## config.mk

```make
export PLATFORM = asap7
export DESIGN_NAME = bsg_dmc_ui_adapter
export DESIGN_NICKNAME = d
export VERILOG_FILES = /design/src/rtl/bsg_dmc_ui_adapter.sv
export SDC_FILE = /design/constraint.sdc
export NUM_CORES = 1
export LEC_CHECK = 0
export BUFFER_PORTS_ARGS = -buffer_cell BUFx4_ASAP7_75t_R
export CORE_MARGIN = 1.2
export CORE_UTILIZATION = 49
export CORNER = TC
export CTS_BUF_LIST = BUFx4_ASAP7_75t_R BUFx8_ASAP7_75t_R BUFx16f_ASAP7_75t_R
export CTS_CLUSTER_SIZE = 20
export DETAILED_ROUTE_END_ITERATION = 10
export PLACE_DENSITY = 0.76
export SLEW_MARGIN = 15
export SYNTH_ARGS = -nofsm -noshare
export SYNTH_HDL_FRONTEND = slang
export SYNTH_SLANG_ARGS = --single-unit
export TNS_END_PERCENT = 1
```

## constraint.sdc

```tcl
# times in ps, capacitances in fF
create_clock -name ui_clk_i -period 693 [get_ports ui_clk_i]
set_input_delay 138.6 -clock ui_clk_i [delete_from_list [all_inputs] [get_ports ui_clk_i]]
set_output_delay 138.6 -clock ui_clk_i [all_outputs]
set_load 1 [all_outputs]
```

## src/rtl/bsg_dmc_ui_adapter.sv

```systemverilog
// Burst request/response adapter in front of the DRAM controller UI (app_*) port.
// Optional protocol checker is enabled by defining BSG_DMC_UI_ADAPTER_CHECK_EN.

`ifndef BSG_SAFE_CLOG2
`define BSG_SAFE_CLOG2(x) (((x) == 1) ? 1 : $clog2(x))
`endif

package bsg_dmc_pkg;
    typedef enum logic [2:0] {
        WR = 3'b000,
        RD = 3'b001
    } app_cmd_e;
endpackage

module bsg_dmc_ui_adapter
    import bsg_dmc_pkg::*;
#(
    parameter int ui_addr_width_p    = 28,
    parameter int ui_data_width_p    = 32,
    parameter int burst_data_width_p = 128
) (
    input  logic                            ui_clk_i,
    input  logic                            ui_reset_n_i,
    // Request/response: a transfer happens on req_v_i & req_ready_o; the
    // response is consumed by resp_yumi_i, which is legal only while resp_v_o=1.
    input  logic                            req_v_i,
    output logic                            req_ready_o,
    input  logic                            req_write_i,
    input  logic [ui_addr_width_p-1:0]      req_addr_i,
    input  logic [burst_data_width_p-1:0]   req_data_i,
    input  logic [burst_data_width_p/8-1:0] req_mask_i,
    output logic                            resp_v_o,
    output logic [burst_data_width_p-1:0]   resp_data_o,
    input  logic                            resp_yumi_i,
    output logic [ui_addr_width_p-1:0]      app_addr_o,
    output app_cmd_e                        app_cmd_o,
    output logic                            app_en_o,
    input  logic                            app_rdy_i,
    output logic                            app_wdf_wren_o,
    output logic [ui_data_width_p-1:0]      app_wdf_data_o,
    output logic [ui_data_width_p/8-1:0]    app_wdf_mask_o,
    output logic                            app_wdf_end_o,
    input  logic                            app_wdf_rdy_i,
    input  logic                            app_rd_data_valid_i,
    input  logic [ui_data_width_p-1:0]      app_rd_data_i,
    input  logic                            app_rd_data_end_i,
    output logic                            error_o,
    output logic [1:0]                      state_o
);

    localparam int beats_lp  = burst_data_width_p / ui_data_width_p;
    localparam int cnt_w_lp  = `BSG_SAFE_CLOG2(beats_lp);
    localparam int mask_w_lp = ui_data_width_p / 8;
    localparam logic [cnt_w_lp-1:0] last_cnt_lp = cnt_w_lp'(beats_lp - 1);

    typedef enum logic [1:0] {
        IDLE    = 2'd0,
        WRITE   = 2'd1,
        RD_CMD  = 2'd2,
        RD_WAIT = 2'd3
    } state_e;

    state_e                          state_q, state_d;
    logic [cnt_w_lp-1:0]             wcnt_q, wcnt_d;
    logic [cnt_w_lp-1:0]             rcnt_q, rcnt_d;
    logic                            cmd_done_q, cmd_done_d;
    logic                            wdone_q, wdone_d;
    logic                            app_en_q, app_en_d;
    app_cmd_e                        app_cmd_q, app_cmd_d;
    logic                            wren_q, wren_d;
    logic                            wend_q, wend_d;
    logic                            resp_v_q, resp_v_d;
    logic                            ready_q, ready_d;

    logic [ui_addr_width_p-1:0]      addr_q, addr_d;
    logic [burst_data_width_p-1:0]   wdata_q, wdata_d;
    logic [burst_data_width_p/8-1:0] wmask_q, wmask_d;
    logic [burst_data_width_p-1:0]   resp_buf_q, resp_buf_d;

    logic req_xfer;
    logic capture_en;
    logic rd_last;

    assign req_xfer   = req_v_i & ready_q;
    assign capture_en = (state_q == RD_CMD) || (state_q == RD_WAIT);
    assign rd_last    = (rcnt_q == last_cnt_lp);

    always_comb begin
        state_d    = state_q;
        wcnt_d     = wcnt_q;
        rcnt_d     = rcnt_q;
        cmd_done_d = cmd_done_q;
        wdone_d    = wdone_q;
        app_en_d   = app_en_q;
        app_cmd_d  = app_cmd_q;
        wren_d     = wren_q;
        wend_d     = wend_q;
        resp_v_d   = resp_v_q;
        addr_d     = addr_q;
        wdata_d    = wdata_q;
        wmask_d    = wmask_q;
        resp_buf_d = resp_buf_q;

        unique case (state_q)
            IDLE: begin
                if (req_xfer) begin
                    addr_d   = req_addr_i;
                    wdata_d  = req_data_i;
                    wmask_d  = req_mask_i;
                    app_en_d = 1'b1;
                    wcnt_d   = '0;
                    rcnt_d   = '0;
                    if (req_write_i) begin
                        state_d    = WRITE;
                        app_cmd_d  = WR;
                        wren_d     = 1'b1;
                        wend_d     = (beats_lp == 1);
                        cmd_done_d = 1'b0;
                        wdone_d    = 1'b0;
                    end else begin
                        state_d   = RD_CMD;
                        app_cmd_d = RD;
                    end
                end
            end
            WRITE: begin
                // Command and data channels run independently; leave once both are done.
                if (app_en_q && app_rdy_i) begin
                    app_en_d   = 1'b0;
                    cmd_done_d = 1'b1;
                end
                if (wren_q && app_wdf_rdy_i) begin
                    if (wend_q) begin
                        wren_d  = 1'b0;
                        wend_d  = 1'b0;
                        wdone_d = 1'b1;
                        wcnt_d  = '0;
                    end else begin
                        wcnt_d  = wcnt_q + 1'b1;
                        wdata_d = wdata_q >> ui_data_width_p;
                        wmask_d = wmask_q >> mask_w_lp;
                        wend_d  = (wcnt_d == last_cnt_lp);
                    end
                end
                if (cmd_done_q && wdone_q) begin
                    state_d = IDLE;
                end
            end
            RD_CMD: begin
                if (app_en_q && app_rdy_i) begin
                    app_en_d = 1'b0;
                    state_d  = RD_WAIT;
                end
            end
            RD_WAIT: begin
                state_d = RD_WAIT;
            end
            default: begin
                state_d = IDLE;
            end
        endcase

        // Read beats may land before the command handshake, so capture spans both read states.
        if (capture_en && app_rd_data_valid_i) begin
            resp_buf_d[rcnt_q*ui_data_width_p +: ui_data_width_p] = app_rd_data_i;
            if (rd_last) begin
                rcnt_d   = '0;
                resp_v_d = 1'b1;
                app_en_d = 1'b0;
                state_d  = IDLE;
            end else begin
                rcnt_d = rcnt_q + 1'b1;
            end
        end

        if (resp_v_q && resp_yumi_i) begin
            resp_v_d = 1'b0;
        end

        ready_d = (state_d == IDLE) && !resp_v_d;
    end

    always_ff @(posedge ui_clk_i or negedge ui_reset_n_i) begin
        if (!ui_reset_n_i) begin
            state_q    <= IDLE;
            wcnt_q     <= '0;
            rcnt_q     <= '0;
            cmd_done_q <= 1'b0;
            wdone_q    <= 1'b0;
            app_en_q   <= 1'b0;
            app_cmd_q  <= WR;
            wren_q     <= 1'b0;
            wend_q     <= 1'b0;
            resp_v_q   <= 1'b0;
            ready_q    <= 1'b0;
        end else begin
            state_q    <= state_d;
            wcnt_q     <= wcnt_d;
            rcnt_q     <= rcnt_d;
            cmd_done_q <= cmd_done_d;
            wdone_q    <= wdone_d;
            app_en_q   <= app_en_d;
            app_cmd_q  <= app_cmd_d;
            wren_q     <= wren_d;
            wend_q     <= wend_d;
            resp_v_q   <= resp_v_d;
            ready_q    <= ready_d;
        end
    end

    always_ff @(posedge ui_clk_i) begin
        addr_q     <= addr_d;
        wdata_q    <= wdata_d;
        wmask_q    <= wmask_d;
        resp_buf_q <= resp_buf_d;
    end

`ifdef BSG_DMC_UI_ADAPTER_CHECK_EN
    logic error_q, error_d;

    always_comb begin
        error_d = error_q;
        if (app_rd_data_valid_i) begin
            if (!capture_en) begin
                error_d = 1'b1;
            end else if (app_rd_data_end_i != rd_last) begin
                error_d = 1'b1;
            end
        end
        if (resp_yumi_i && !resp_v_q) begin
            error_d = 1'b1;
        end
    end

    always_ff @(posedge ui_clk_i or negedge ui_reset_n_i) begin
        if (!ui_reset_n_i) begin
            error_q <= 1'b0;
        end else begin
            error_q <= error_d;
        end
    end

    assign error_o = error_q;
`else
    logic unused_rd_end;
    assign unused_rd_end = app_rd_data_end_i;
    assign error_o       = 1'b0;
`endif

    // The write path presents the low slice of a shift register, so beat data is always a flop output.
    assign req_ready_o    = ready_q;
    assign resp_v_o       = resp_v_q;
    assign resp_data_o    = resp_buf_q;
    assign app_addr_o     = addr_q;
    assign app_cmd_o      = app_cmd_q;
    assign app_en_o       = app_en_q;
    assign app_wdf_wren_o = wren_q;
    assign app_wdf_data_o = wdata_q[ui_data_width_p-1:0];
    assign app_wdf_mask_o = wmask_q[mask_w_lp-1:0];
    assign app_wdf_end_o  = wend_q;
    assign state_o        = state_q;

endmodule

```

## asap7_excerpts/config.mk

```make
# From asap7/config.mk (excerpt)
# A value set with ?= is a default, which the design's own settings replace.
export DONT_USE_CELLS          = *x1p*_ASAP7* *xp*_ASAP7*
export DONT_USE_CELLS          += SDF* ICG*
export IO_PLACER_H             ?= M4
export IO_PLACER_V             ?= M5
export MIN_ROUTING_LAYER       ?= M2
export MIN_CLK_ROUTING_LAYER   ?= M4
export MAX_ROUTING_LAYER       ?= M7
```

## asap7_excerpts/tech.lef

```lef
# From asap7/lef/asap7_tech_1x_201209.lef (excerpt)
LAYER M1
  TYPE ROUTING ;
  DIRECTION VERTICAL ;
  PITCH 0.036 ;
  WIDTH 0.018 ;
END M1
LAYER M2
  TYPE ROUTING ;
  DIRECTION HORIZONTAL ;
  WIDTH 0.018 ;
  PITCH 0.045 0.036 ;
END M2
LAYER M3
  TYPE ROUTING ;
  DIRECTION VERTICAL ;
  PITCH 0.036 ;
  WIDTH 0.018 ;
END M3
LAYER M4
  TYPE ROUTING ;
  DIRECTION HORIZONTAL ;
  PITCH 0.048 ;
  WIDTH 0.024 ;
END M4
LAYER M5
  TYPE ROUTING ;
  DIRECTION VERTICAL ;
  PITCH 0.048 ;
  WIDTH 0.024 ;
END M5
LAYER M6
  TYPE ROUTING ;
  DIRECTION HORIZONTAL ;
  PITCH 0.064 ;
  WIDTH 0.032 ;
END M6
LAYER M7
  TYPE ROUTING ;
  DIRECTION VERTICAL ;
  PITCH 0.064 ;
  WIDTH 0.032 ;
  TYPE ROUTING ;
  DIRECTION VERTICAL ;
END M7
# From asap7/lef/asap7sc7p5t_28_R_1x_220121a.lef (excerpt)
SITE asap7sc7p5t
  CLASS CORE ;
  SIZE 0.054 BY 0.270 ;
END asap7sc7p5t
```

## asap7_excerpts/setRC.tcl

```tcl
# From asap7/setRC.tcl (excerpt)
# Resistance in kohm and capacitance in fF, per um of wire. Final timing uses extracted values instead.
set_layer_rc -layer M2 -resistance 4.62311E-02 -capacitance 1.84542E-01
set_layer_rc -layer M3 -resistance 3.63251E-02 -capacitance 1.53955E-01
set_layer_rc -layer M4 -resistance 2.03083E-02 -capacitance 1.89434E-01
set_layer_rc -layer M5 -resistance 1.93005E-02 -capacitance 1.71593E-01
set_layer_rc -layer M6 -resistance 1.18619E-02 -capacitance 1.76146E-01
set_layer_rc -layer M7 -resistance 1.25311E-02 -capacitance 1.47030E-01
set_wire_rc -signal -resistance 3.23151E-02 -capacitance 1.73323E-01
set_wire_rc -clock -resistance 5.13971E-02 -capacitance 1.44549E-01
```

## asap7_excerpts/cells.lib

```liberty
/* Parts of the Liberty data used for synthesis and timing (excerpt, values as in the source).
   Cells: for some kinds of gate, the type with the most total area after synthesis of run 1. It
   also covers part of the worst setup path after layout of run 1. Delay tables are given for some
   arcs of that path, cut to the rows and columns near its slews and loads. Where several tables fit
   an arc's edges, the slowest sets its delay; tables that set no delay on this path are left out.
   Units and nominal conditions, the same in each file, are given once. Other cells, attributes and
   tables are omitted. */
/* asap7/lib/NLDM/asap7sc7p5t_AO_RVT_TT_nldm_211120.lib.gz */
library (asap7sc7p5t_AO_RVT_TT_nldm_211120) {
  delay_model : table_lookup;
  capacitive_load_unit (1,ff);
  leakage_power_unit : "1pW";
  time_unit : "1ps";
  voltage_unit : "1V";
  nom_temperature : 25;
  nom_voltage : 0.7;
  operating_conditions (PVT_0P7V_25C) {
    process : 1;
    temperature : 25;
    voltage : 0.7;
  }
  lu_table_template (delay_template_7x7_x1) {
    variable_1 : input_net_transition;
    variable_2 : total_output_net_capacitance;
  }
  cell (AO32x1_ASAP7_75t_R) {
    area : 0.11664;
    pin (Y) {
      direction : output;
      function : "(A1 * A2 * A3) + (B1 * B2)";
      timing () {
        related_pin : "B1";
        timing_sense : positive_unate;
        timing_type : combinational;
        when : "(A1 * A2 * !A3 * B2)";
        cell_fall (delay_template_7x7_x1) {
          index_1 ("160, 320");
          index_2 ("0.72, 1.44, 2.88");
          values ( \
            "62.83, 66.6937, 72.8497", \
            "81.551, 85.9403, 92.5826" \
          );
        }
      }
    }
    pin (A1) {
      direction : input;
      capacitance : 0.502399;
      rise_capacitance : 0.498511;
      fall_capacitance : 0.502399;
    }
    pin (A2) {
      direction : input;
      capacitance : 0.416872;
      rise_capacitance : 0.416872;
      fall_capacitance : 0.413182;
    }
    pin (A3) {
      direction : input;
      capacitance : 0.465327;
      rise_capacitance : 0.465327;
      fall_capacitance : 0.461051;
    }
    pin (B1) {
      direction : input;
      capacitance : 0.443051;
      rise_capacitance : 0.443051;
      fall_capacitance : 0.443037;
    }
    pin (B2) {
      direction : input;
      capacitance : 0.401133;
      rise_capacitance : 0.401133;
      fall_capacitance : 0.395474;
    }
  }
  cell (AOI22x1_ASAP7_75t_R) {
    area : 0.1458;
    leakage_power () {
      value : 176.342;
    }
    pin (Y) {
      direction : output;
      function : "(!A1 * !B1) + (!A1 * !B2) + (!A2 * !B1) + (!A2 * !B2)";
    }
    pin (A1) {
      direction : input;
      capacitance : 1.07125;
      rise_capacitance : 1.07125;
      fall_capacitance : 1.05369;
    }
    pin (A2) {
      direction : input;
      capacitance : 1.20547;
      rise_capacitance : 1.20541;
      fall_capacitance : 1.20547;
    }
    pin (B1) {
      direction : input;
      capacitance : 0.977455;
      rise_capacitance : 0.977455;
      fall_capacitance : 0.976512;
    }
    pin (B2) {
      direction : input;
      capacitance : 1.12135;
      rise_capacitance : 1.10734;
      fall_capacitance : 1.12135;
    }
  }
}
/* asap7/lib/NLDM/asap7sc7p5t_INVBUF_RVT_TT_nldm_220122.lib.gz */
library (asap7sc7p5t_INVBUF_RVT_TT_nldm_211120) {
  lu_table_template (delay_template_7x7_x1) {
    variable_1 : input_net_transition;
    variable_2 : total_output_net_capacitance;
  }
  cell (BUFx10_ASAP7_75t_R) {
    area : 0.20412;
    pin (Y) {
      direction : output;
      function : "A";
      timing () {
        related_pin : "A";
        timing_sense : positive_unate;
        timing_type : combinational;
        cell_fall (delay_template_7x7_x1) {
          index_1 ("20, 40");
          index_2 ("92.16, 184.32, 368.64");
          values ( \
            "59.3371, 90.3602, 152.135", \
            "66.3514, 97.2964, 159.043" \
          );
        }
      }
    }
    pin (A) {
      direction : input;
      capacitance : 1.20694;
      rise_capacitance : 1.20694;
      fall_capacitance : 1.20673;
    }
  }
  cell (BUFx2_ASAP7_75t_R) {
    area : 0.0729;
    leakage_power () {
      value : 136.426;
    }
    pin (Y) {
      direction : output;
      function : "A";
    }
    pin (A) {
      direction : input;
      capacitance : 0.534279;
      rise_capacitance : 0.534279;
      fall_capacitance : 0.53423;
    }
  }
  cell (BUFx3_ASAP7_75t_R) {
    area : 0.08748;
    pin (Y) {
      direction : output;
      function : "A";
      timing () {
        related_pin : "A";
        timing_sense : positive_unate;
        timing_type : combinational;
        cell_rise (delay_template_7x7_x1) {
          index_1 ("20, 40");
          index_2 ("23.04, 46.08, 92.16");
          values ( \
            "50.1283, 80.6707, 141.619", \
            "55.5787, 85.9752, 146.954" \
          );
        }
      }
    }
    pin (A) {
      direction : input;
      capacitance : 0.62959;
      rise_capacitance : 0.62959;
      fall_capacitance : 0.629566;
    }
  }
  cell (INVx1_ASAP7_75t_R) {
    area : 0.04374;
    leakage_power () {
      value : 51.1588;
    }
    pin (Y) {
      direction : output;
      function : "!A";
    }
    pin (A) {
      direction : input;
      capacitance : 0.619928;
      rise_capacitance : 0.619928;
      fall_capacitance : 0.619647;
    }
  }
}
/* asap7/lib/NLDM/asap7sc7p5t_OA_RVT_TT_nldm_211120.lib.gz */
library (asap7sc7p5t_OA_RVT_TT_nldm_211120) {
  lu_table_template (delay_template_7x7_x1) {
    variable_1 : input_net_transition;
    variable_2 : total_output_net_capacitance;
  }
  cell (OAI22x1_ASAP7_75t_R) {
    area : 0.1458;
    pin (Y) {
      direction : output;
      function : "(!A1 * !A2) + (!B1 * !B2)";
      timing () {
        related_pin : "B2";
        timing_sense : negative_unate;
        timing_type : combinational;
        when : "(A1 * !A2 * !B1)";
        cell_fall (delay_template_7x7_x1) {
          index_1 ("40, 80, 160");
          index_2 ("0.72, 1.44");
          values ( \
            "15.4825, 18.2602", \
            "19.5935, 23.2211", \
            "24.567, 29.4779" \
          );
        }
      }
    }
    pin (A1) {
      direction : input;
      capacitance : 1.07027;
      rise_capacitance : 1.05422;
      fall_capacitance : 1.07027;
    }
    pin (A2) {
      direction : input;
      capacitance : 1.2082;
      rise_capacitance : 1.2082;
      fall_capacitance : 1.20629;
    }
    pin (B1) {
      direction : input;
      capacitance : 0.978748;
      rise_capacitance : 0.977069;
      fall_capacitance : 0.978748;
    }
    pin (B2) {
      direction : input;
      capacitance : 1.12179;
      rise_capacitance : 1.12179;
      fall_capacitance : 1.1063;
    }
  }
}
/* asap7/lib/NLDM/asap7sc7p5t_SEQ_RVT_TT_nldm_220123.lib */
library (asap7sc7p5t_SEQ_RVT_TT_nldm_220123) {
  lu_table_template (delay_template_7x7) {
    variable_1 : input_net_transition;
    variable_2 : total_output_net_capacitance;
  }
  cell (DFFASRHQNx1_ASAP7_75t_R) {
    area : 0.37908;
    pin (QN) {
      direction : output;
      function : "IQN";
      timing () {
        related_pin : "CLK";
        timing_sense : non_unate;
        timing_type : rising_edge;
        cell_rise (delay_template_7x7) {
          index_1 ("10, 20");
          index_2 ("1.44, 2.88");
          values ( \
            "58.1956, 66.7304", \
            "61.5683, 70.0939" \
          );
        }
      }
    }
    pin (CLK) {
      direction : input;
      capacitance : 0.462899;
      rise_capacitance : 0.462899;
      fall_capacitance : 0.461096;
    }
    pin (D) {
      direction : input;
      capacitance : 0.561679;
      rise_capacitance : 0.561679;
      fall_capacitance : 0.558755;
    }
    pin (RESETN) {
      direction : input;
      capacitance : 0.73979;
      rise_capacitance : 0.73979;
      fall_capacitance : 0.737324;
    }
    pin (SETN) {
      direction : input;
      capacitance : 1.07945;
      rise_capacitance : 1.07724;
      fall_capacitance : 1.07945;
    }
    ff (IQN,IQNN) {
      clear : "!SETN";
      clocked_on : "CLK";
      next_state : "!D";
      preset : "!RESETN";
    }
  }
  cell (DFFHQNx1_ASAP7_75t_R) {
    area : 0.2916;
    leakage_power () {
      value : 229.737;
    }
    pin (QN) {
      direction : output;
      function : "IQN";
    }
    pin (CLK) {
      direction : input;
      capacitance : 0.474736;
      rise_capacitance : 0.474467;
      fall_capacitance : 0.474736;
    }
    pin (D) {
      direction : input;
      capacitance : 0.558822;
      rise_capacitance : 0.558822;
      fall_capacitance : 0.555706;
    }
    ff (IQN,IQNN) {
      clocked_on : "CLK";
      next_state : "!D";
    }
  }
}
/* asap7/lib/NLDM/asap7sc7p5t_SIMPLE_RVT_TT_nldm_211120.lib.gz */
library (asap7sc7p5t_SIMPLE_RVT_TT_nldm_211120) {
  lu_table_template (delay_template_7x7_x1) {
    variable_1 : input_net_transition;
    variable_2 : total_output_net_capacitance;
  }
  cell (AND4x1_ASAP7_75t_R) {
    area : 0.10206;
    pin (Y) {
      direction : output;
      function : "(A * B * C * D)";
      timing () {
        related_pin : "A";
        timing_sense : positive_unate;
        timing_type : combinational;
        cell_rise (delay_template_7x7_x1) {
          index_1 ("40, 80, 160");
          index_2 ("5.76, 11.52");
          values ( \
            "58.8428, 82.0134", \
            "66.5194, 89.9489", \
            "77.1649, 100.572" \
          );
        }
      }
    }
    pin (A) {
      direction : input;
      capacitance : 0.59462;
      rise_capacitance : 0.593463;
      fall_capacitance : 0.59462;
    }
    pin (B) {
      direction : input;
      capacitance : 0.552521;
      rise_capacitance : 0.552521;
      fall_capacitance : 0.541169;
    }
    pin (C) {
      direction : input;
      capacitance : 0.549304;
      rise_capacitance : 0.549304;
      fall_capacitance : 0.53609;
    }
    pin (D) {
      direction : input;
      capacitance : 0.567779;
      rise_capacitance : 0.567779;
      fall_capacitance : 0.554802;
    }
  }
  cell (NOR2x1_ASAP7_75t_R) {
    area : 0.08748;
    leakage_power () {
      value : 82.0628;
    }
    pin (Y) {
      direction : output;
      function : "(!A * !B)";
    }
    pin (A) {
      direction : input;
      capacitance : 1.00136;
      rise_capacitance : 0.963743;
      fall_capacitance : 1.00136;
    }
    pin (B) {
      direction : input;
      capacitance : 1.01718;
      rise_capacitance : 1.01718;
      fall_capacitance : 1.01471;
    }
  }
}
```

==> Word-level counts from Yosys, hierarchy flattened <==
Index checks and enable logic that the tools add are counted.
{ "totals": {"register_bits": 316, "input_bits": 213, "output_inout_bits": 203, "elab_cells": 100} }
{ "classes": {"n_addsub": 3, "eq_ne": 11, "n_shift": 2, "mux": 47, "n_bitwise": 1, "n_reduce_logical": 21} }
{ "op_table": {"columns": ["operator", "count"], "rows": [
  ["2-to-1 mux 128 bit", 3],
  ["case mux 128 bit (2 select lines)", 1],
  ["bitwise mux 128 bit", 1],
  ["variable shift 32 x 34 -> 128 bit (first input constant)", 1],
  ["indexed part select 32 x 34 -> 128 bit", 1],
  ["2-to-1 mux 16 bit", 3],
  ["negation 7 -> 34 bit", 1],
  ["case mux 16 bit (2 select lines)", 1],
  ["2-to-1 mux 2 bit", 12],
  ["2-to-1 mux 1 bit", 19],
  ["!= test 2 bit (second input constant)", 6],
  ["AND reduction 4 bit", 3],
  ["case mux 1 bit (2 select lines)", 5],
  ["equality test 2 bit (second input constant)", 4],
  ["case mux 2 bit (4 select lines)", 1],
  ["logical AND 1 bit", 6],
  ["nonzero test 2 bit", 3],
  ["AND reduction 5 bit", 1],
  ["adder 2 x 1 -> 2 bit (second input constant)", 2],
  ["zero test 2 bit", 2],
  ["case mux 2 bit (2 select lines)", 1],
  ["AND reduction 2 bit", 2],
  ["AND reduction 3 bit", 1],
  ["equality test 2 x 1 -> 1 bit (second input constant)", 1],
  ["other kinds (4)", 4]
]} }

==> Logic depth before layout (Yosys ltp) <==
Gate-level depths: netlist of run 1.
{ "logic_depth": {"ltp_word": 7, "depth_mapped": 8, "ltp_nobuf": 4} }

==> Worst setup path after synthesis of run 1 <==
No wires, ideal clock.
{ "synth_timing": {"path_kind": "input to register", "startpoint": "input port req_v_i", "endpoint": "register wmask_q[0]", "setup_time_ps": 21.6, "t_arrival_ps": 288.8, "path_slack_ps": 382.6, "stages": 7, "path_buffers": 4, "cell_sequence": "AND4x1 -> BUFx3 -> OAI22x1 -> BUFx6f -> BUFx12f -> BUFx12f -> AOI22x1"} }
{ "synth_between": {"elab_chain_len": 3} }
{ "synth_lines": {"columns": ["element", "line_no", "rtl"], "rows": [
  ["start: declaration", "26", "input logic req_v_i,"],
  ["AND 1 bit", "84", "assign req_xfer = req_v_i & ready_q;"],
  ["!= test 2 bit (no line)", null, null],
  ["AND reduction 4 bit (no line)", null, null],
  ["end signal: assignment", "214", "wmask_q <= wmask_d;"],
  ["end: declaration", "77", "logic [burst_data_width_p/8-1:0] wmask_q, wmask_d;"]
]} }
Every way passes these cells.
A chain may end at the register's enable or synchronous reset.

==> Worst setup path in the final report of run 1 <==
{ "layout_timing": {"startpoint": "register state_q[1] (netlist: state_o[1])", "endpoint": "register wmask_q[12]"} }
{ "layout_between": {"elab_chain_len": 3} }
{ "layout_lines": {"columns": ["element", "line_no", "rtl"], "rows": [
  ["start: declaration", "63", "state_e state_q, state_d;"],
  ["start signal: assignment", "197", "state_q <= state_d;"],
  ["equality test 2 x 1 -> 1 bit / zero test 2 bit (equally long branches)", "104", "unique case (state_q)"],
  ["!= test 2 bit (no line) / nonzero test 2 bit (equally long branches)", null, null],
  ["AND reduction 4 bit (no line)", null, null]
]} }
Several ways; a longest one is shown, not always the timed one.

==> Cells and area after synthesis of run 1, for the excerpt's cell types <==
{ "synth_cell_usage": {"columns": ["cell_type", "count", "total_area_um2"], "rows": [
  ["DFFHQNx1", 300, 87.480],
  ["AOI22x1", 108, 15.746],
  ["INVx1", 347, 15.178],
  ["BUFx2", 95, 6.926],
  ["NOR2x1", 67, 5.861],
  ["DFFASRHQNx1", 14, 5.307],
  ["AO32x1", 36, 4.199],
  ["BUFx3", 28, 2.449],
  ["AND4x1", 4, 0.408],
  ["OAI22x1", 1, 0.146],
  ["types not in the excerpt (25)", 417, 43.988],
  ["all cells", 1417, 187.688]
]} }

==> Worst setup path after layout of run 1, arc by arc <==
With extracted wires. A load is pins plus wire; the timer also models wire resistance, so a delay can differ from the table's value at that load.
{ "layout_launch": {"path_kind": "register to register", "launch_clock_arrival_ps": 96.2} }
{ "layout_arcs": {"columns": ["cell_type", "arc", "edge_in_out", "wire_delay_in_ps", "input_slew_ps", "load_cap_fF", "arc_delay_ps", "t_out_ps"], "rows": [
  ["DFFASRHQNx1", "CLK -> QN", "rise -> rise", 0.0, 15.5, 1.96, 63.1, 159.2],
  ["BUFx3", "A -> Y", "rise -> rise", 0.1, 31.5, 38.80, 68.4, 227.8],
  ["AND4x1", "A -> Y", "rise -> rise", 3.4, 129.6, 8.53, 83.5, 314.7],
  ["OAI22x1", "B2 -> Y", "rise -> fall", 1.1, 85.9, 1.36, 23.2, 339.0],
  ["BUFx10", "A -> Y", "fall -> fall", 0.1, 27.3, 114.92, 40.4, 379.5],
  ["AO32x1", "B1 -> Y", "fall -> fall", 99.9, 317.0, 0.66, 80.8, 560.2]
]} }
{ "layout_path_end": {"t_arrival_ps": 560.3, "t_required_ps": 778.6, "path_slack_ps": 218.3} }

==> flow_results.org, run 1 <==
** Place
- Gpl congestion :: 0.565
- Post-place setup slack :: 252 ps
- HPWL reported at the end of detailed placement :: 3.28 mm
- Cells after DPL :: 1866
- Number of buffers added on ports :: 411

** STA
- Headroom to the max-slew limit came out at -3.58%.
- Final setup violation count :: 0
- Final worst clock skew :: 9.20 ps
- The number of hold violations in the final report was 0.
- Sum of negative setup slack :: 0 ps
- Final Slew Violations :: 27
- Period utilization :: 68.5%
- Setup repair after global routing left no endpoint under its margin.
- At the pin with the least slew margin, the transition time is 331 ps.
- Timing would allow up to 2110 MHz.
- The tightest hold path in the finished design has a slack of 42.1 ps.
- Subtracting the final worst setup slack from the clock period gives 475 ps.
- Setup slack on the critical path of the routed design comes to 218 ps.

** Cells and area
- The number of antenna diodes in the final layout is 0.
- Area Growth Syn to Fin :: 24.6%
- The net count of the finished layout is 1977.
- Non-filler cells in the finished layout :: 1928
- Count of filler cells inserted in the layout :: 1900
- For this run, the share of the core covered by cells in the final layout is 62.6%.
- Fraction of layout instances using a drive strength above 1 :: 33.4%

** Logic synthesis
- The netlist uses 35 different library cells.
- For this run, asynchronously set or reset flops after synthesis account for 4.46%.
- Synthesis handed over a netlist of 1417 instances.
- Summing every instance area after synthesis gives 188 sq um.
- Predominant post-synthesis flop cell :: DFFHQNx1_ASAP7_75t_R
- Syn avg cell area :: 0.132 sq um
- Post-synthesis register bit count :: 314
- Warning count from the yosys run :: 1
- Of the synthesized area, sequential elements account for 49.4%.

** Setup path
- FF-to-FF Start :: state_o[1]
- Critical path capture point type :: flip-flop
- R2R Path End :: wmask_q[12]
- Classification of the worst setup path :: flip-flop to flip-flop
- In this design, the stage delay of the slowest critical-path cell is 84 ps.
- For the worst flop-to-flop path, the logic depth is 5.
- The worst register-to-register path has a setup slack of 218 ps.
- Data on the critical path arrives at its endpoint at 560 ps.
- Last element of the critical path :: wmask_q[12]
- Worst-path fanout max :: 105
- The signal on the critical path passes through BUFx3 -> AND4x1 -> OAI22x1 -> BUFx10 -> AO32x1.
- In this run the number of cells on the critical path is 5.
- The critical path starts at state_o[1].
- Buffers and inverters on the worst path :: 2
- Slowest library cell on the worst path :: AND4x1_ASAP7_75t_R
- For the worst setup path, the data required time is 779 ps.
- The cell family contributing the most delay on the critical path is buffers and inverters.
- The worst setup path is launched from a flip-flop.

** Run status
- Outcome :: complete, but fails checks
- Failing checks :: max-slew violations

** Clocking
- Hold-fix buffers at CTS :: 0
- Setup bufs post-CTS :: 0
- The tree built by TritonCTS fans out to 314 sinks.
- The cell sitting at the root of the clock tree is a BUFx4_ASAP7_75t_R.
- Clk pin slew, worst setup/hold paths :: 16 ps
- Source-to-sink clock delay at the later pin of the worst-skew pair :: 99 ps
- TritonCTS created 38 clock buffers.
- Post_cts resized :: 0
- H-tree depth :: 2
- TritonCTS clock tree :: built
- Bufs on Longest Clock Path :: 3

** Global routing
- Overflow left after global routing :: 0
- Vias in the first global route :: 12381
- Global routing consumed, over all layers together, 10.9% of the routing resources.
- Wire length of the first global-routing pass :: 6.78 mm
- Entering global routing, the biggest net connects 112 pins.

** Detailed routing
- Count of nets left with antenna violations after detail routing :: 0
- Post-DR wirelength/cell :: 2.31 um
- In the final routing, the length of wire on M2 measures 1.51 mm.
- Detailed routing inserted a total of 13184 vias.
- Detailed Routing Iterations Pass 1 :: 3
- Residual DRC count :: 0
- In the detailed route, the total length drawn on M4 is 641 um.
- Wire length reported by the detailed router :: 4.46 mm
- The routed design uses 1.86 mm of M3 wire.
- The detailed router finished its first iteration with 328 violations.
- After detailed routing, the number of vias per cell comes to 6.84.

** Power and ir drop
- The analysis attributes to net switching a power of 794 uW.
- P per Cell Area :: 11300 nW/um^2
- Across the VDD grid, the largest voltage drop is 4.74 mV.
- The analysis attributes to cell leakage a power of 199 nW.
- Sequential cells burn 43.1% of the power.
- Internal cell power :: 1.85 mW
- Switching Fraction :: 30.0%
- Part of the total power dissipated in combinational logic :: 39.7%
- The clock network is responsible for 17.2% of the overall power.

** Die
- From bottom edge to top edge, the die measures 22.0 um.
- DIE WIDTH :: 22.0 um
- Std-Cell Core Area :: 374 sq um
- For this configuration, the core starts out at a cell density of 50.2%.
- The die covers 483 sq um.
- Row count :: 71
- IO Pins :: 416

** Hold path
- Worst Hold Class :: input pin to asynchronous set/reset pin

** Job
- Max-capacitance violation count :: 0
registers in the layout, summed over array words and instances, names as in the netlist:
register,flops
wcnt_q,2
app_en_o,1
wdata_q,128
state_o,2
resp_data_o,128
cmd_done_q,1
wdone_q,1
resp_v_o,1
app_cmd_o,1
app_wdf_wren_o,1
rcnt_q,2
req_ready_o,1
app_addr_o,28
wmask_q,16
app_wdf_end_o,1
power by group through the flow:
stage	registers, mW	clock network (mW)	logic (mW)
2_1_floorplan	1.14	0	0.736
3_3_place_gp	1.16	0	1.04
3_5_place_dp	1.16	0	1.05
4_1_cts	1.14	0.459	1.06
5_1_grt	1.16	0.476	1.11
6_report	1.14	0.455	1.05
cell usage in the layout (no fill, tap or decap), drive strengths merged, types with 39 or more instances in the layout:
| master | n |
|---|---|
| BUF | 488 |
| AND2 | 59 |
| AOI22 | 108 |
| OA21 | 39 |
| AO22 | 108 |
| INV | 352 |
| AO21 | 126 |
| NOR2 | 67 |
| DFFHQN | 300 |
per-stage QoR:
stage	total power [mW]	cell area (sq um)
after floorplan	1.88	188
after global placement	2.20	224
after detailed placement	2.21	224
after CTS	2.66	234
after global routing	2.74	234
final	2.64	234
cells in the mapped netlist (4+ instances only):
| library cell | count | area share, % |
|---|---|---|
| AND2x2_ASAP7_75t_R | 59 | 2.7 |
| AND3x1_ASAP7_75t_R | 5 | 0.23 |
| AND4x1_ASAP7_75t_R | 4 | 0.22 |
| AO21x1_ASAP7_75t_R | 126 | 5.9 |
| AO22x1_ASAP7_75t_R | 108 | 7.6 |
| AO32x1_ASAP7_75t_R | 36 | 2.2 |
| AOI22x1_ASAP7_75t_R | 108 | 8.4 |
| BUFx12f_ASAP7_75t_R | 9 | 1.3 |
| BUFx2_ASAP7_75t_R | 95 | 3.7 |
| BUFx3_ASAP7_75t_R | 28 | 1.3 |
| DFFASRHQNx1_ASAP7_75t_R | 14 | 2.8 |
| DFFHQNx1_ASAP7_75t_R | 300 | 47 |
| INVx1_ASAP7_75t_R | 347 | 8.1 |
| NAND2x1_ASAP7_75t_R | 36 | 1.7 |
| NOR2x1_ASAP7_75t_R | 67 | 3.1 |
| OA21x2_ASAP7_75t_R | 39 | 2.1 |
| OAI21x1_ASAP7_75t_R | 4 | 0.25 |
| OR3x1_ASAP7_75t_R | 6 | 0.28 |
final cells by class:
cell class | instances | area (sq um) | share of cell area [%]
sequential | 314 | 92.8 | 39.7
multi-input combinational | 615 | 67.2 | 28.7
timing repair buffer | 427 | 43.8 | 18.7
inverter | 351 | 15.4 | 6.59
clock buffer | 61 | 9.80 | 4.19
tap | 142 | 4.14 | 1.77
tie | 17 | 0.744 | 0.318
clock inverter | 1 | 0.0583 | 0.0249
worst min path at each step:
stage                  end  cells after the start         start  slack [ps]
4_1_cts          rcnt_q[0]                      1  ui_reset_n_i          39
3_3_place_gp   wdata_q[64]                      1   wdata_q[64]          50
2_1_floorplan  wdata_q[46]                      1   wdata_q[46]          49
3_5_place_dp   wdata_q[57]                      1   wdata_q[57]          51
6_report         rcnt_q[0]                      1  ui_reset_n_i          42
5_1_grt          rcnt_q[0]                      1  ui_reset_n_i          36
routing by layer:
metal / track usage, % / part of all wire [%] / vias up
M3: 19.0 / 42 / 859
M2: 22.0 / 34 / 6782
M1: - / - / 5215
M4: 6.84 / 14 / 324
M6: 0.168 / 0.13 / 0
M7: 0 / 0 / -
M5: 6.39 / 10 / 4
cells by family (layout without fill, tap and decap cells):
group | count (synthesis) | after routing | synth area share (%)
xor gates and xnor gates | 1 | 1 | 0.0855
other | 2 | 17 | 0.0466
and+or+nand+nor | 186 | 186 | 8.81
buffers and inverters | 486 | 840 | 14.7
DFF | 314 | 314 | 49.4
AOI/OAI and AO/OA | 428 | 428 | 26.9
Note: power is estimated with default switching activity, not from simulation.
==> run 2: changes to the inputs <==
==> constraint.sdc (replaced) <==
# times in ps, capacitances in fF
create_clock -name ui_clk_i -period 485 [get_ports ui_clk_i]
set_input_delay 97 -clock ui_clk_i [delete_from_list [all_inputs] [get_ports ui_clk_i]]
set_output_delay 97 -clock ui_clk_i [all_outputs]
set_load 1 [all_outputs]
==> flow_results.org, run 2 (same netlist as run 1, synthesis figures left out) <==
** Run status
- Outcome :: finished, final reports clean (was complete, but fails checks)

** Global routing
- Overflow left after global routing :: 0 (unchanged)
- Overall Global Routing Usage :: 11.0% (was 10.9%)
- The M4 routing resource usage after global routing was 6.92% (was 6.84%).
- Wire length of the first global-routing pass :: 6.80 mm (was 6.78 mm)
- The busiest layer in global routing was M2 (unchanged).
- Maximum number of pins on one net before global-route repair :: 112 (unchanged)
- The number of global-route vias before repair was 12606 (was 12381).
- M3 global-route usage :: 19.2% (was 19.0%)
- The fraction of M2 tracks used by global routing is 22.3% (was 22.0%).

** Die
- DIE WIDTH :: 22.0 um (unchanged)
- IO Pins :: 416 (unchanged)
- The die area was 483 sq um (unchanged).
- Std-Cell Core Area :: 374 sq um (unchanged)
- Height of the chip :: 22.0 um (unchanged)
- Row count :: 71 (unchanged)
- Initial core utilization :: 50.2% (unchanged)

** Clocking
- Number of clock sinks seen by CTS :: 314 (unchanged)
- The buffers inserted during post-CTS setup optimization is 0 (unchanged).
- Bufs on Longest Clock Path :: 3 (unchanged)
- The number of instances resized during post-cts repair is 0 (unchanged).
- The clock transition time at the flip-flop clock pins of the worst setup and hold paths came to 15 ps (was 16 ps).
- The buffer cell driving the clock tree root is BUFx4_ASAP7_75t_R (unchanged).
- The count of hold buffers inserted by post-cts repair was 1 (was 0).
- Clock buffer count from CTS :: 38 (unchanged)
- The CTS tree is built (unchanged).
- H-tree depth :: 2 (unchanged)
- Source-to-sink clock delay at the later pin of the worst-skew pair :: 100 ps (was 99 ps)

** Detailed routing
- Count of nets left with antenna violations after detail routing :: 0 (unchanged)
- Detailed Routing Iterations Pass 1 :: 4 (was 3)
- Wire length reported by the detailed router :: 4.52 mm (was 4.46 mm)
- The number of violations reported at the end of detailed-routing iteration 0 came to 270 (was 328).
- Routed length on M2 :: 1.53 mm (was 1.51 mm)
- Post-DR wirelength/cell :: 2.33 um (was 2.31 um)
- The total length of routed M4 wires came to 657 um (was 641 um).
- The via density per instance was 6.80 (was 6.84).
- Residual DRC count :: 0 (unchanged)
- The M3 wire length came to 1.87 mm (was 1.86 mm).
- The via count is 13178 (was 13184).

** STA
- The post-route minimum period is 429 ps (was 475 ps).
- The worst relative slew slack was 13.6% (was -3.58%).
- The slew at the pin closest to its max-slew limit came to 277 ps (was 331 ps).
- Maximum achievable frequency :: 2330 MHz (was 2110 MHz)
- The setup skew after layout is 7.88 ps (was 9.20 ps).
- The share of the clock period used by the worst path after layout is 88.4% (was 68.5%).
- Sum of negative setup slack :: 0 ps (unchanged)
- Final number of hold-violating endpoints :: 0 (unchanged)
- The final setup violation count was 0 (unchanged).
- The number of slew-limit violations in the final report was 0 (was 27).
- RSZ-0062 raised after global routing: no (unchanged).
- The worst path setup slack after routing is 56.5 ps (was 218 ps).

** Setup path
- Worst-path fanout max :: 72 (was 105)
- Launching element type of the critical path :: flip-flop (unchanged)
- The endpoint arrival time on the critical path was 511 ps (was 560 ps).
- Critical path capture point type :: flip-flop (unchanged)
- The category of the critical setup timing path is flip-flop to flip-flop (unchanged).
- Data required time of the critical path :: 568 ps (was 779 ps)

** Cells and area
- Number of antenna diodes :: 0 (unchanged)
- Most used cells in the layout excluding fill and tap cells: 430 x BUFx4_ASAP7_75t_R, 347 x INVx1_ASAP7_75t_R, 300 x DFFHQNx1_ASAP7_75t_R (was 429 x BUFx4_ASAP7_75t_R, 347 x INVx1_ASAP7_75t_R, 300 x DFFHQNx1_ASAP7_75t_R).
- Count of nets after finishing :: 1985 (was 1977)
- The area growth from synthesis to layout was 25.0% (was 24.6%).
- Fraction of layout instances using a drive strength above 1 :: 33.7% (was 33.4%)
- The count of filler cells inserted in the layout came to 1903 (was 1900).
- Most common cell after layout, fill and taps aside :: BUFx4_ASAP7_75t_R (unchanged)

** Power and ir drop
- Total leakage power :: 201 nW (was 199 nW)
- The cell area power density was 16100 nW/um^2 (was 11300 nW/um^2).
- Highest ir drop seen on vdd :: 4.34 mV (was 4.74 mV)

** Hold path
- The type of the tightest min-delay check is input pin to asynchronous set/reset pin (unchanged).

** Place
- The number of buffers inserted by port buffering is 411 (unchanged).
- HPWL reported at the end of detailed placement :: 3.37 mm (was 3.28 mm)
- Gpl congestion :: 0.562 (was 0.565)
- Post-place setup slack :: 97.1 ps (was 252 ps)

** Job
- The max-capacitance violation count came to 0 (unchanged).
## run 2: cell count changes in the layout (fill, tap and decap cells not counted)
cell,previous run,this run
BUFx3_ASAP7_75t_R,11,12
BUFx10_ASAP7_75t_R,2,0
BUFx6f_ASAP7_75t_R,3,11
BUFx8_ASAP7_75t_R,40,39
INVx2_ASAP7_75t_R,4,6
BUFx2_ASAP7_75t_R,0,1
BUFx4_ASAP7_75t_R,429,430
BUFx16f_ASAP7_75t_R,3,2
## run 2: power by group
group	switching (mW)	internal, mW
clock	0.267	0.368
combinational	0.654	0.851
sequential	0.221	1.41
## run 2: path summary, 6_finish.rpt
| kind | startpoint | endpoint | slack, ps | depth (start not counted) |
|---|---|---|---|---|
| max | state_o[1] | wmask_q[6] | 56 | 5 |
| min | ui_reset_n_i | rcnt_q[0] | 18 | 2 |
| max reg2reg | state_o[1] | wmask_q[6] | 56 | 5 |
| min reg2reg | wdata_q[44] | wdata_q[44] | 51 | 1 |
| max in group asynchronous | ui_reset_n_i | rcnt_q[1] | 448 | 2 |
| min in group ui_clk_i | app_rd_data_i[12] | resp_data_o[12] | 26 | 2 |
## run 2: cell type report
| cell class | count | area (sq um) | area share [%] |
|---|---|---|---|
| inverters | 351 | 15.4 | 6.58 |
| tie cells | 17 | 0.744 | 0.317 |
| clock buffers | 60 | 9.40 | 4.01 |
| multi-input cells | 615 | 67.2 | 28.7 |
| flip-flops and latches | 314 | 92.8 | 39.6 |
| clock inverters | 3 | 0.175 | 0.0746 |
| repair buffers | 435 | 44.7 | 19.0 |
| well taps | 142 | 4.14 | 1.77 |
## run 2: per-stage QoR
step                      power, mW  cell area, sq um  cells  util (%)  hold WS (ps)
after floorplan                2.68               188   1432         -          49.1
after global placement         3.15               225   1873      60.2          50.5
after detailed placement       3.17               225   1873      60.2          50.9
after CTS                      3.79               235   1937      62.8          10.5
after global routing           3.91               235   1937      62.8          7.08
final                          3.78               235   1937      62.8          18.2
## run 2: layer usage
metal | vias to the layer above | part of all wire, %
M4 | 330 | 15
M7 | - | 0
M6 | 0 | 0.044
M2 | 6739 | 34
M1 | 5232 | -
M3 | 871 | 41
M5 | 6 | 10
## run 2: worst max-delay path: stages (launching register included)
cell	delay (ps)
DFFASRHQNx1_ASAP7_75t_R	102
AND4x1_ASAP7_75t_R	53
BUFx3_ASAP7_75t_R	52
OR2x2_ASAP7_75t_R	43
BUFx6f_ASAP7_75t_R	39
AOI22x1_ASAP7_75t_R	37
==> run 3: changes to the inputs <==
--- a/config.mk
+++ b/config.mk
@@ -7,12 +7,13 @@
 export LEC_CHECK = 0
 export BUFFER_PORTS_ARGS = -buffer_cell BUFx4_ASAP7_75t_R
 export CORE_MARGIN = 1.2
-export CORE_UTILIZATION = 49
+export CORE_UTILIZATION = 48
 export CORNER = TC
 export CTS_BUF_LIST = BUFx4_ASAP7_75t_R BUFx8_ASAP7_75t_R BUFx16f_ASAP7_75t_R
 export CTS_CLUSTER_SIZE = 20
 export DETAILED_ROUTE_END_ITERATION = 10
-export PLACE_DENSITY = 0.76
+export MAX_ROUTING_LAYER = M5
+export PLACE_DENSITY = 0.78
 export SLEW_MARGIN = 15
 export SYNTH_ARGS = -nofsm -noshare
 export SYNTH_HDL_FRONTEND = slang
==> constraint.sdc (replaced) <==
# times in ps, capacitances in fF
create_clock -name ui_clk_i -period 360 [get_ports ui_clk_i]
set_input_delay 72 -clock ui_clk_i [delete_from_list [all_inputs] [get_ports ui_clk_i]]
set_output_delay 72 -clock ui_clk_i [all_outputs]
set_load 1 [all_outputs]
==> flow_results.org, run 3 (same netlist as run 1, synthesis figures left out) <==
** Run status
- Outcome :: finished, final reports clean (unchanged)

** Global routing
- The number of global-route vias before repair came to 12659 (was 12606).
- Overall Global Routing Usage :: 13.9% (was 11.0%)
- Wire length of the first global-routing pass :: 6.70 mm (was 6.80 mm)
- Maximum number of pins on one net before global-route repair :: 112 (unchanged)
- Overflow left after global routing :: 0 (unchanged)

** Setup path
- Arrival time worst endpoint :: 264 ps (was 511 ps)
- The end point of the critical path was state_o[1] (was wmask_q[6]).
- Buffers and inverters on the worst path :: 2 (unchanged)
- Critical path, cell by cell :: INVx2 -> BUFx4 (was AND4x1 -> BUFx3 -> OR2x2 -> BUFx6f -> AOI22x1)
- FF-to-FF Start :: state_o[1] (unchanged)
- The category of the critical setup timing path is flip-flop to output port (was flip-flop to flip-flop).
- The number of cells on the critical path came to 2 (was 5).
- The cell with the largest stage delay on the worst path was DFFASRHQNx1_ASAP7_75t_R (unchanged).
- The required time of the critical path was 288 ps (was 568 ps).
- The cell count of the worst reg-to-reg path is 4 (was 5).
- R2R Path End :: wdata_q[125] (was wmask_q[6])
- The first element of the critical path is state_o[1] (unchanged).
- The largest delay contributor family on the critical path was flip-flops (unchanged).
- The element type at the critical path end is an output port (was flip-flop).
- The largest fanout on the critical path is 11 (was 72).
- Launching element type of the critical path :: flip-flop (unchanged)
- Crit path largest cell delay :: 96 ps (was 102 ps)
- The slack of the worst reg-to-reg path is 30 ps (was 56 ps).

** Power and ir drop
- The peak supply drop is 6.34 mV (was 4.34 mV).
- The cell area power density is 21100 nW/um^2 (was 16100 nW/um^2).
- Total leakage power :: 204 nW (was 201 nW)

** Detailed routing
- Drt via density :: 6.70 (was 6.80)
- The number of violations reported at the end of detailed-routing iteration 0 is 261 (was 270).
- The total length of routed wires came to 4.47 mm (was 4.52 mm).
- The first-pass iteration count of the detailed router is 4 (unchanged).
- The number of antenna-violating nets in the routed design was 0 (unchanged).
- The via count is 13461 (was 13178).
- The remaining design rule violation count came to 0 (unchanged).
- Post-DR wirelength/cell :: 2.23 um (was 2.33 um)

** Clocking
- The buffers inserted during post-CTS setup optimization was 0 (unchanged).
- The buffer cell driving the clock tree root is BUFx4_ASAP7_75t_R (unchanged).
- The number of instances resized during post-cts repair is 0 (unchanged).
- The H-tree depth was 2 (unchanged).
- Clock buffer count from CTS :: 38 (unchanged)
- Number of clock sinks seen by CTS :: 314 (unchanged)
- The clock transition time at the flip-flop clock pins of the worst setup and hold paths was 16 ps (was 15 ps).
- TritonCTS clock tree :: built (unchanged)
- The insertion delay to the later sink of the worst-skew pair came to 98 ps (was 100 ps).
- The clock tree buffer depth is 3 (unchanged).

** Die
- Initial core utilization :: 49.0% (was 50.2%)
- The number of placement rows was 72 (was 71).
- DIE WIDTH :: 22.2 um (was 22.0 um)
- The number of top-level design ports came to 416 (unchanged).
- Height of the chip :: 22.2 um (was 22.0 um)
- The die area was 492 sq um (was 483 sq um).
- Std-Cell Core Area :: 383 sq um (was 374 sq um)

** Cells and area
- Fraction of layout instances using a drive strength above 1 :: 36.2% (was 33.7%)
- The most common cell after layout, fill and taps aside is BUFx4_ASAP7_75t_R (unchanged).
- Most used cells in the layout excluding fill and tap cells :: 431 x BUFx4_ASAP7_75t_R, 347 x INVx1_ASAP7_75t_R, 300 x DFFHQNx1_ASAP7_75t_R (was 430 x BUFx4_ASAP7_75t_R, 347 x INVx1_ASAP7_75t_R, 300 x DFFHQNx1_ASAP7_75t_R)
- Count of nets after finishing :: 2056 (was 1985)
- Area Growth Syn to Fin :: 27.3% (was 25.0%)
- The number of inserted diodes came to 0 (unchanged).

** STA
- Final critical path time including I/O delays and setup :: 336 ps
- The worst path setup slack after routing came to 23.5 ps (was 56.5 ps).
- Period utilization :: 93.5%
- Final number of hold-violating endpoints :: 0 (unchanged)
- The number of slew-limit violations in the final report came to 0 (unchanged).
- Based on the critical path, the design can be clocked at up to 2970 MHz.
- The setup skew after layout came to 7.66 ps (was 7.88 ps).
- Final setup violation count :: 0 (unchanged)
- The worst relative slew slack was 44.4% (was 13.6%).
- The slew at the pin closest to its max-slew limit was 178 ps (was 277 ps).
- RSZ-0062 raised after global routing: no (unchanged).
- Sum of negative setup slack :: 0 ps (unchanged)

** Place
- Number of buffers added on ports :: 411 (unchanged)
- Post-place setup slack :: 47.9 ps (was 97.1 ps)
- The global placement routability congestion was 0.619 (was 0.562).
- HPWL reported at the end of detailed placement :: 3.30 mm (was 3.37 mm)

** Hold path
- The type of the tightest min-delay check is input pin to flip-flop (was input pin to asynchronous set/reset pin).

** Job
- The max-capacitance violation count came to 0 (unchanged).
## run 3: cell count changes in the layout (fill, tap and decap cells not counted), sizes merged
cell and change:
BUF +68, INV +3
## run 3: worst register-to-register path, stage delays in order, from the launching register on
cell and delay [ps]:
DFFASRHQNx1_ASAP7_75t_R 96, AND4x2_ASAP7_75t_R 64, OAI22x1_ASAP7_75t_R 28, BUFx6f_ASAP7_75t_R 50, AO32x1_ASAP7_75t_R 81
## run 3: layout make-up
cell class	instances	area (sq um)
fillers	1880	144
flip-flops and latches	314	92.8
multi-input cells	615	67.2
repair buffers	506	49.8
inverters	351	15.4
clock buffers	57	8.51
well taps	144	4.20
tie cells	17	0.744
clock inverters	6	0.365
## run 3: layer usage
layer	vias up	wire (um)	track usage, %
M1	5374	-	-
M2	6920	1500	21.0
M3	870	1920	19.3
M4	297	676	7.31
M5	0	372	5.44
M6	0	0	-
M7	-	0	-
## run 3: through the flow
stage	area [sq um]	hold WS (ps)	power [mW]	utilization, %	cells
CTS	235	0.00439	5.05	61.3	1952
global placement	225	50.4	4.24	58.7	1877
detailed placement	225	50.9	4.27	58.7	1877
global route	239	0.517	5.22	62.4	2010
finish	239	9.91	5.05	62.4	2010
floorplan	188	49.1	3.61	-	1432
## run 3: worst min path at each step
stage	start	end	slack (ps)	cells after the start
after floorplan	wdata_q[46]	wdata_q[46]	49	1
after global placement	wdata_q[95]	wdata_q[95]	50	1
after detailed placement	wdata_q[33]	wdata_q[33]	51	1
after CTS	app_rd_data_i[11]	resp_data_o[107]	0.004	2
after global routing	resp_yumi_i	resp_v_o	0.5	3
final	resp_yumi_i	resp_v_o	10	3
## run 3: report_power, final
part / leakage, nW / internal, mW / switching (mW)
clock network: 11.6 / 0.447 / 0.356
logic: 122 / 1.15 / 0.889
registers: 70.6 / 1.91 / 0.297
## run 3: what timing repair did
action                                  4_1_cts  5_1_grt
hold buffers                                 12       58
hold endpoints to repair                     28      124
endpoints found under the setup margin        0        0
